`config.mk`:
```
export PLATFORM = asap7
export DESIGN_NAME = change_sched
export DESIGN_NICKNAME = d
export VERILOG_FILES = /design/src/rtl/change_sched.sv
export SDC_FILE = /design/constraint.sdc
export NUM_CORES = 1
export LEC_CHECK = 0
export BUFFER_PORTS_ARGS = -buffer_cell BUFx4_ASAP7_75t_R
export CAP_MARGIN = 0
export CORE_MARGIN = 1
export CORE_UTILIZATION = 45
export CORNER = BC
export DETAILED_ROUTE_END_ITERATION = 10
export PLACE_DENSITY = 0.67
export RECOVER_POWER = 25
export SYNTH_ARGS = -nofsm -noshare
export SYNTH_HDL_FRONTEND = slang
export SYNTH_SLANG_ARGS = --single-unit
```
`constraint.sdc`:
```
# times in ps, capacitances in fF
create_clock -name clk1k -period 380 [get_ports clk1k]
set_input_delay 0 -clock clk1k [delete_from_list [all_inputs] [get_ports clk1k]]
set_output_delay 0 -clock clk1k [all_outputs]
set_load 2 [all_outputs]
```
`src/rtl/change_sched.sv`:
```
// Coin-change dispense scheduler: pays change_amt (0.5 yuan units) one coin at a time via the 1 yuan / 0.5 yuan eject actuators.
// Latency: first coin decision one cycle after start; each coin takes 1 + PULSE_CYC + GAP_CYC cycles; done one cycle after the final decision.
// Backpressure: none; start is honoured only when idle or faulted and is otherwise ignored.
module change_sched #(
    parameter int PULSE_CYC = 50,
    parameter int GAP_CYC   = 100
) (
    input  logic       clk1k,
    input  logic       clr,
    input  logic       start,
    input  logic [7:0] change_amt,
    input  logic       empty_1y,
    input  logic       empty_5j,
    output logic       eject_1y,
    output logic       eject_5j,
    output logic       busy,
    output logic       done,
    output logic       fault,
    output logic [7:0] remain
);

    localparam int TMAX = (PULSE_CYC > GAP_CYC) ? PULSE_CYC : GAP_CYC;
    localparam int TW   = $clog2(TMAX + 1);

    typedef enum logic [2:0] {
        IDLE,
        SELECT,
        PULSE,
        GAP,
        DONE,
        FAULT
    } state_t;

    state_t          state, state_nxt;
    logic [TW-1:0]   timer, timer_nxt;
    logic            eject_1y_nxt, eject_5j_nxt;
    logic            busy_nxt, done_nxt, fault_nxt;
    logic [7:0]      remain_nxt;

    // Register every output alongside the state so the actuators and display see glitch-free levels.
    always_ff @(posedge clk1k or negedge clr) begin
        if (!clr) begin
            state    <= IDLE;
            timer    <= '0;
            eject_1y <= 1'b0;
            eject_5j <= 1'b0;
            busy     <= 1'b0;
            done     <= 1'b0;
            fault    <= 1'b0;
            remain   <= 8'd0;
        end else begin
            state    <= state_nxt;
            timer    <= timer_nxt;
            eject_1y <= eject_1y_nxt;
            eject_5j <= eject_5j_nxt;
            busy     <= busy_nxt;
            done     <= done_nxt;
            fault    <= fault_nxt;
            remain   <= remain_nxt;
        end
    end

    // Next-state and next-output decisions; coin choice happens only in the single SELECT cycle.
    always_comb begin
        state_nxt    = state;
        timer_nxt    = timer;
        eject_1y_nxt = eject_1y;
        eject_5j_nxt = eject_5j;
        busy_nxt     = busy;
        done_nxt     = 1'b0;
        fault_nxt    = fault;
        remain_nxt   = remain;

        case (state)
            IDLE, FAULT: begin
                if (start) begin
                    remain_nxt = change_amt;
                    fault_nxt  = 1'b0;
                    busy_nxt   = 1'b1;
                    state_nxt  = SELECT;
                end
            end

            SELECT: begin
                timer_nxt = '0;
                if (remain == 8'd0) begin
                    done_nxt  = 1'b1;
                    state_nxt = DONE;
                end else if (remain >= 8'd2 && !empty_1y) begin
                    // 1 yuan only when at least two half-units are owed, so we never overpay.
                    eject_1y_nxt = 1'b1;
                    state_nxt    = PULSE;
                end else if (!empty_5j) begin
                    eject_5j_nxt = 1'b1;
                    state_nxt    = PULSE;
                end else begin
                    fault_nxt = 1'b1;
                    busy_nxt  = 1'b0;
                    state_nxt = FAULT;
                end
            end

            PULSE: begin
                if (timer == TW'(PULSE_CYC - 1)) begin
                    // The held eject line identifies which coin is in flight.
                    remain_nxt   = remain - (eject_1y ? 8'd2 : 8'd1);
                    eject_1y_nxt = 1'b0;
                    eject_5j_nxt = 1'b0;
                    timer_nxt    = '0;
                    state_nxt    = GAP;
                end else begin
                    timer_nxt = timer + 1'b1;
                end
            end

            GAP: begin
                if (timer == TW'(GAP_CYC - 1)) begin
                    timer_nxt = '0;
                    state_nxt = SELECT;
                end else begin
                    timer_nxt = timer + 1'b1;
                end
            end

            DONE: begin
                busy_nxt  = 1'b0;
                state_nxt = IDLE;
            end

            default: begin
                state_nxt = IDLE;
            end
        endcase
    end

endmodule

```
==> summary.md, run 1 <==
| Metric | Value |
|---|---|
| Startpoint types | `flop` |
| Worst-Skew Late Latency | `35 ps` |
| GRT Util Overall | `0.0662` |
| Crit-path max FO | `12` |
| Grt ovf | `0` |
| Achievable frequency | `4.28 GHz` |
| M4 Use GR | `0.0142` |
| Reg clk slew, reported paths | `28 ps` |
| Row count | `25` |
| Syn avg cell area | `~0.14 um2` |
| GRT Max-Usage Layer | `M2` |
| Worst R2R Setup Slack | `146 ps` |
| Die Height | `8.99 um` |
| Worst Hold Class | `in2reg` |
| DR vias/cell | `6.01` |
| WL/cell | `1.52 um` |
| Sink Count | `23` |
| Antenna violation net count after detailed routing | `0` |
| Leakage | `between 10 and 15 nW` |
| Slew @ Worst Pin | `between 80 and 90 ps` |
| M4 wire length | `30 um` |
| H-tree depth | `1` |
| DR WL M3 | `212 um` |
| Wl on M2 | `between 150 and 200 um` |
| Top-Level Pins | `26` |
| Area of the mapped netlist | `22.0 um2` |
| Die W | `8.99 um` |
| Worst setup path start | `state[1]` |
| Post-route setup slack | `146 ps` |
| Cts bufs inserted | `3` |
| Synth area leader | `DFFASRHQNx1` |
| Share of cells above drive strength 1 | `0.342` |
| Max-slew violations | `0` |
| Multi-input logic area | `11.1 um2` |
| RSZ-0062 raised after global routing | `false` |
| Nets@finish | `236` |
| Max_cap viols | `0` |
| Post-synth top flop | `DFFASRHQNx1` |
| CTS root buffer | `BUFx2` |
| M3 usage in global routing | `0.140` |
| Capture point of the worst path | `remain[5]` |
| Core Area | `46.7 um2` |
| Crit path DAT | `257 ps` |
| Top cells by count, synth | `INVx1 (24), DFFASRHQNx1 (23), AO21x1 (11)` |
| FF-to-FF path depth | `5` |
| DRT Pass-1 Iters | `3` |
| Fill cells | `248` |
| Tmin final | `around 230 ps` |
| Cell with the most instances after synthesis | `INVx1` |
| First-pass GRT wire length | `686 um` |
| Slew margin rel. | `0.731` |
| Min-delay src | `change_amt[4]` |
| Synth Register Bits | `23` |
| Ys async rst share | `1.00` |
| Critical path class | `reg2reg` |
| Final Setup Violations | `0` |
| Synth Instances | `between 150 and 200` |
| # DRC | `0` |
| Fin crit share | `0.615` |
| Final wirelength | `414 um` |
| Die area | `between 80 and 90 um2` |
| DR vias | `between 1500 and 2000` |
| Initial core utilization | `0.471` |
| PortBufs | `25` |
| Crit path required time | `404 ps` |
| Sequential cell area fraction in the yosys report | `0.397` |
| Area Growth Syn to Fin | `26.1%` |
| CTS tree | `done` |
| Detailed Route Iter0 Violations | `24` |
| Status | `finished clean` |
| P per Cell Area | `19000 nW/um2` |
| Area contributors post-synth | `DFFASRHQNx1 (40%), INVx1 (4.8%), OAI21x1 (4.8%), AO21x1 (4.4%), AND3x1 (3.6%)` |
| R2r endpoint | `remain[5]` |
| Setup Skew | `3.10 ps` |
| Synth top area share | `0.397` |
| Worst r2r src | `state[1]` |
| Gp weighted congestion | `0.551` |
| Fin Setup TNS | `0 ps` |
| Vias in the first global route | `around 1600` |
| Max clock buf depth | `2` |
| Number of distinct library cells after synthesis | `33` |
| DP Wirelength | `between 300 and 400 um` |
| Place WS | `151 ps` |
| Synth Warn # | `1` |
| Register area | `between 8 and 9 um2` |
| Diodes inserted | `0` |
| M2 Track Usage GR | `0.147` |
| Post-cts resize count | `0` |
| Final Hold Violating Endpoints | `0` |
| Largest net degree at the start of global routing | `24` |
| Crit. End Element | `flop` |
| Peak supply drop | `3.23 mV` |
[layout by cell type, fill, tap and decap left out]
master / n
OAI22x1: 4
AO32x1: 1
BUFx2: 24
OR3x1: 8
OR2x2: 5
TIEHIx1: 23
AO22x1: 1
XNOR2x2: 1
INVx1: 24
AND3x1: 9
AO22x2: 1
OA21x2: 6
AND2x2: 5
DFFASRHQNx1: 23
AND5x2: 1
BUFx4: 25
AND3x2: 1
AOI22x1: 5
AOI211x1: 1
AND4x1: 4
NOR2x1: 1
AOI21x1: 5
NAND2x1: 9
OA211x2: 4
AND5x1: 3
NAND3x1: 1
AO31x2: 1
AO21x1: 11
XNOR2x1: 2
OR4x1: 2
OAI21x1: 9
INVx2: 2
[logic make-up after synthesis]
logic type | count (synthesis) | share of synthesized area
other | 1 | 0.00199
buffers and inverters | 35 | 0.0982
AOI/OAI and AO/OA | 49 | 0.263
DFF | 23 | 0.397
and+or+nand+nor | 49 | 0.216
xor gates and xnor gates | 3 | 0.0232
[flip-flops by register name, indices dropped and copies added, names as in the netlist]
register / count
busy: 1
remain: 8
fault: 1
done: 1
eject_1y: 1
eject_5j: 1
state: 3
timer: 7
[how the worst min path moves through the flow]
stage	depth (start not counted)	to	slack, ps
finish	5	remain[4]	3
global route	5	remain[4]	2
CTS	5	remain[4]	2
detailed placement	1	remain[1]	9
global placement	1	remain[1]	8
floorplan	0	busy	-17
[metrics by stage]
stage	cell area [um2]	hold slack, ps	power [mW]	cells	util
floorplan	22.9	-16.9	0.437	182	-
global placement	26.0	8.25	0.479	248	0.556
detailed placement	26.0	8.81	0.483	248	0.556
CTS	27.7	1.55	0.527	272	0.594
global route	27.7	2.17	0.544	272	0.594
finish	27.7	2.70	0.525	272	0.594
[layer usage]
metal | vias up | part of all wire
M2 | 896 | 0.39
M3 | 70 | 0.51
M5 | 0 | 0.024
M4 | 18 | 0.072
M1 | 652 | -
M7 | - | 0
M6 | 0 | 0
[worst max-delay path: stages, from the launching register on]
cell and delay (ps):
DFFASRHQNx1 66, INVx2 22, AND3x1 53, AND4x1 41
OR2x2 22, AO22x2 17
[power breakdown]
part | switching [mW] | internal (mW)
registers | 0.0549 | 0.138
logic | 0.148 | 0.143
clock network | 0.0270 | 0.0141
total | 0.230 | 0.295
[layout make-up]
| type | count | share of cell area |
|---|---|---|
| multi-input combinational | 101 | 0.399 |
| inverter | 26 | 0.0421 |
| tie | 23 | 0.0363 |
| timing repair buffer | 45 | 0.145 |
| clock buffer | 4 | 0.0105 |
| sequential | 23 | 0.315 |
| tap | 50 | 0.0526 |
[repair_timing]
| action | 4_1_cts | 5_1_grt |
|---|---|---|
| setup buffers | 0 | 0 |
| hold buffers | 20 | 0 |
| hold endpoints to repair | 33 | 0 |
| endpoints found under the setup margin | 0 | 0 |
Power figures use the tool's default switching activity.
==> inputs of run 2 (changes only) <==
Settings changed: PLACE_DENSITY 0.67 to 0.69.
Clock period 380 ps to 189 ps, I/O delays scaled along.
==> run 2 against run 1 <==
  * Final cell count up 9.6%
  * Critical path type unchanged
  * Sequential cell count unchanged
  * Design area up 9.9%
  * Count of clock-buffer cells in the layout unchanged
==> summary.md, run 2 (synthesis results as in run 1) <==
| Metric | Value |
|---|---|
| First-pass GRT wire length | `just under 800 um` |
| Setup Skew | `between 2 and 3 ps` |
| Grt ovf | `0` |
| DR vias/cell | `6.26` |
| Sink Count | `23` |
| M2 Track Usage GR | `0.159` |
| Row count | `25` |
| Power, Total | `approximately 1.2 mW` |
| M4 Use GR | `0.0136` |
| Most flops, register | `remain` |
| Nets@finish | `about 260` |
| R2r endpoint | `timer[1]` |
| M3 usage in global routing | `0.164` |
| Antenna violation net count after detailed routing | `0` |
| Crit. End Element | `flop` |
| Critical path class | `reg2reg` |
| DR vias | `1865` |
| Startpoint types | `flop` |
| CTS tree | `done` |
| Most common cell after layout, fill and taps aside | `BUFx4` |
| Status | `finished clean` |
| Gp weighted congestion | `approximately 0.52` |
| Worst-Skew Late Latency | `35 ps` |
| GRT Util Overall | `0.0748` |
| Vias in the first global route | `1778` |
| Final Hold Violating Endpoints | `0` |
| Worst R2R Setup Slack | `3 ps` |
| Reg clk slew, reported paths | `28 ps` |
| Non-filler cells, final | `between 200 and 300` |
| Achievable frequency | `5.38 GHz` |
| Crit path required time | `215 ps` |
| Cts bufs inserted | `3` |
| Most frequent cells in the layout | `BUFx4 (25), BUFx2 (24), INVx1 (23), DFFASRHQNx1 (23), TIEHIx1 (23)` |
| Share of cells above drive strength 1 | `0.427` |
| Capture point of the worst path | `timer[1]` |
| Worst setup path start | `state[2]` |
| Min-delay src | `change_amt[4]` |
| Tmin final | `~190 ps` |
| Largest net degree at the start of global routing | `24` |
| Fin area | `30.5 um2` |
| Area Growth Syn to Fin | `38.6%` |
| PortBufs | `25` |
| CTS root buffer | `BUFx2` |
| Max clock buf depth | `2` |
| DP Area | `27.9 um2` |
| Slew margin rel. | `0.765` |
| Top-Level Pins | `26` |
| Biggest registers after layout | `remain x8, timer x7, state x3` |
| Die Height | `8.99 um` |
| H-tree depth | `1` |
| Number of flip-flops in the largest register | `8` |
| Max_cap viols | `0` |
| Initial core utilization | `0.471` |
| DP Wirelength | `348 um` |
| Diodes inserted | `0` |
| Peak supply drop | `approximately 7 mV` |
| Final wirelength | `476 um` |
| P per Cell Area | `39800 nW/um2` |
| Leakage | `16.9 nW` |
| Crit-path max FO | `5` |
| Crit path DAT | `212 ps` |
| Slew @ Worst Pin | `75.3 ps` |
| Cell Count Post-Placement | `269` |
| DRT Pass-1 Iters | `3` |
| Final Setup Violations | `0` |
| Worst Hold Class | `in2reg` |
| GRT Max-Usage Layer | `M3` |
| WL/cell | `about 1.6 um` |
| FF-to-FF path depth | `6` |
| Detailed Route Iter0 Violations | `19` |
| Fin crit share | `0.983` |
| Die area | `80.8 um2` |
| Max-slew violations | `0` |
| # DRC | `0` |
| Core Area | `46.7 um2` |
| Die W | `8.99 um` |
| Worst r2r src | `state[2]` |
-- run 2: cell types whose count changed in the layout (fill, tap and decap cells not counted), sizes merged --
cell  delta
AO31     +1
BUF     +25
-- run 2: area by class of cell --
cell class	instances	area, um2
multi-input combinational	102	11.4
tie	23	1.01
tap	50	1.46
clock buffer	4	0.292
fill	257	16.2
timing repair buffer	70	6.37
inverter	26	1.18
sequential	23	8.72
-- run 2: through the flow --
| stage | TNS (ps) | setup WS, ps | util | hold slack [ps] |
|---|---|---|---|---|
| floorplan | 0 | 1.16 | - | -16.9 |
| global placement | 0 | 3.41 | 0.598 | 8.92 |
| detailed placement | 0 | 1.46 | 0.598 | 8.48 |
| CTS | 0 | 0.0153 | 0.647 | 2.63 |
| global route | -0.534 | -0.534 | 0.653 | 2.17 |
| finish | 0 | 3.25 | 0.653 | 3.32 |
-- run 2: worst min-delay path by stage --
| stage | endpoint | slack [ps] | cells after the start |
|---|---|---|---|
| 5_1_grt | remain[4] | 2 | 5 |
| 6_report | remain[4] | 3 | 5 |
| 2_1_floorplan | busy | -17 | 0 |
| 4_1_cts | remain[4] | 3 | 5 |
| 3_5_place_dp | remain[1] | 8 | 1 |
| 3_3_place_gp | timer[6] | 9 | 1 |
-- run 2: per-layer routing --
layer	wire (um)	up-vias
M2	174	1046
M3	258	93
M5	12	0
M4	30	18
M7	0	-
M6	0	0
M1	-	708
-- run 2: power by group --
group / total [mW] / switching, mW / internal, mW
clock: 0.0832 / 0.0547 / 0.0284
sequential: 0.339 / 0.0615 / 0.278
combinational: 0.791 / 0.387 / 0.403
total: 1.21 / 0.504 / 0.709
-- run 2: worst max-delay path, cell delays in order, from the launching register on --
cell,delay [ps]
DFFASRHQNx1,60
BUFx3,22
BUFx3,16
OA211x2,31
XNOR2x2,19
OR3x1,20
INVx1,6
-- run 2: repair_timing --
item                                    CTS  global route
pin swaps                                 3             4
setup buffers                             3             1
hold buffers                             20             0
endpoints found under the setup margin    5             8
resized for setup                         1             6
cloned                                    1             0
hold endpoints to repair                 34             0
==> inputs of run 3 (changes only) <==
==> constraint.sdc (replaced) <==
# times in ps, capacitances in fF
create_clock -name clk1k -period 189 [get_ports clk1k]
set_input_delay 37.8 -clock clk1k [delete_from_list [all_inputs] [get_ports clk1k]]
set_output_delay 37.8 -clock clk1k [all_outputs]
set_load 2 [all_outputs]
==> run 3 against run 2 <==
  * Global-route usage shrank 0.23 points
  * Count of clock-buffer cells in the layout is the same
  * Fmax shrank 0.30%
  * Clock skew is 0.091 ps higher
  * Die area unchanged
  * Critical path depth unchanged
  * Final cell count shrank 6.7%
  * First-iteration DRC count up 79%
  * Via count decreased by 6.9%
  * Highest routed layer unchanged
==> summary.md, run 3 (synthesis results as in run 1) <==
| Metric | Value |
|---|---|
| Status | `finished clean` |
| DP Area | `27.9 um2` |
| P per Cell Area | `41500 nW/um2` |
| Die W | `about 9 um` |
| Fin crit share | `0.986` |
| Max-slew violations | `0` |
| # DRC | `0` |
| Final wirelength | `457 um` |
| Grt ovf | `0` |
| Share of cells above drive strength 1 | `0.377` |
| Crit-path max FO | `5` |
| Setup Skew | `2.97 ps` |
| H-tree depth | `1` |
| Gp weighted congestion | `0.520` |
| Die Height | `8.99 um` |
| Detailed Route Iter0 Violations | `34` |
| Most common cell after layout, fill and taps aside | `BUFx4` |
| Worst-Skew Late Latency | `36 ps` |
| Fill cells | `252` |
| GRT Util Overall | `0.0725` |
| DR vias | `1736` |
| Initial core utilization | `0.471` |
| Achievable frequency | `5.37 GHz` |
| DR vias/cell | `6.24` |
| Startpoint types | `flop` |
| Crit path required time | `around 210 ps` |
| Crit. End Element | `flop` |
| Vias in the first global route | `1675` |
| Slew margin rel. | `0.763` |
| Leakage | `about 16 nW` |
| Core Area | `46.7 um2` |
| Worst Hold Class | `in2async` |
| Cts bufs inserted | `3` |
| CTS tree | `done` |
| DP Wirelength | `348 um` |
| Tmin final | `186 ps` |
| Nets@finish | `around 240` |
| Hold_buf cts | `0` |
| Antenna violation net count after detailed routing | `0` |
| Power, Total | `1.20 mW` |
| Most flops, register | `remain` |
| Top-Level Pins | `26` |
| Max_cap viols | `0` |
| CTS root buffer | `BUFx2` |
| Biggest registers after layout | `remain x8, timer x7, state x3` |
| PortBufs | `25` |
| Fin Setup TNS | `0 ps` |
| Cell Count Post-Placement | `269` |
| Die area | `80.8 um2` |
| Diodes inserted | `0` |
| Row count | `25` |
| Sink Count | `23` |
| Most frequent cells in the layout | `BUFx4 (24), INVx1 (23), DFFASRHQNx1 (23), TIEHIx1 (23), BUFx3 (22)` |
| Fin area | `29.0 um2` |
| Number of flip-flops in the largest register | `8` |
| Slew @ Worst Pin | `~76 ps` |
| Post-Route Utilization | `0.621` |
| WL/cell | `1.64 um` |
| Final Hold Violating Endpoints | `0` |
| Critical path class | `reg2reg` |
| First-pass GRT wire length | `approximately 740 um` |
| Area Growth Syn to Fin | `31.9%` |
| Final Setup Violations | `0` |
| Largest net degree at the start of global routing | `24` |
| Crit path DAT | `212 ps` |
| Non-filler cells, final | `278` |
| WHS | `~7.5 ps` |
| Reg clk slew, reported paths | `28 ps` |
| Post-route setup slack | `2.69 ps` |
| DRT Pass-1 Iters | `4` |
| Peak supply drop | `just over 7 mV` |
| Max clock buf depth | `2` |
| Place WS | `1.46 ps` |
-- run 3: cell count changes in the layout (fill, tap and decap cells not counted), sizes merged --
| cell | before | now |
|---|---|---|
| BUF | 74 | 54 |
-- run 3: layout make-up --
cell class | count | area, um2 | area share
flip-flops and latches | 23 | 8.72 | 0.301
inverters | 26 | 1.18 | 0.0408
tie cells | 23 | 1.01 | 0.0347
clock buffers | 4 | 0.292 | 0.0101
multi-input cells | 102 | 11.4 | 0.395
repair buffers | 50 | 4.88 | 0.169
well taps | 50 | 1.46 | 0.0503
-- run 3: timing repair --
action / CTS / global route
setup buffers: 3 / 1
setup endpoints to repair: 5 / 8
pin swaps: 3 / 4
resized for setup: 1 / 6
cloned: 1 / 0
-- run 3: final timing paths --
check | start | to | slack, ps | cells after the start
min reg2reg | fault | fault | 40 | 1
max reg2reg | state[2] | timer[1] | 3 | 6
min in group clk1k | change_amt[7] | remain[7] | 18 | 3
max in group asynchronous | clr | busy | 163 | 1
max | state[2] | timer[1] | 3 | 6
min | clr | timer[6] | 7 | 1
-- run 3: where the power goes --
group / internal [mW] / leakage, nW / switching (mW)
Clock: 0.0285 / 0.174 / 0.0553
Combinational: 0.396 / 13.1 / 0.382
Sequential: 0.278 / 2.69 / 0.0617
-- run 3: worst max-delay path: stages, from the launching register on --
cell         delay [ps]
DFFASRHQNx1          60
BUFx3                22
BUFx3                16
OA211x2              31
XNOR2x2              19
OR3x1                20
INVx1                 6
-- run 3: layer usage --
layer,GRT usage,vias to the layer above,part of all wire,wire length [um]
M1,-,667,-,-
M2,0.157,952,0.36,163
M3,0.152,99,0.53,244
M4,0.0136,18,0.068,31
M5,0.0275,0,0.037,17
M6,0,0,0,0
M7,0,-,0,0
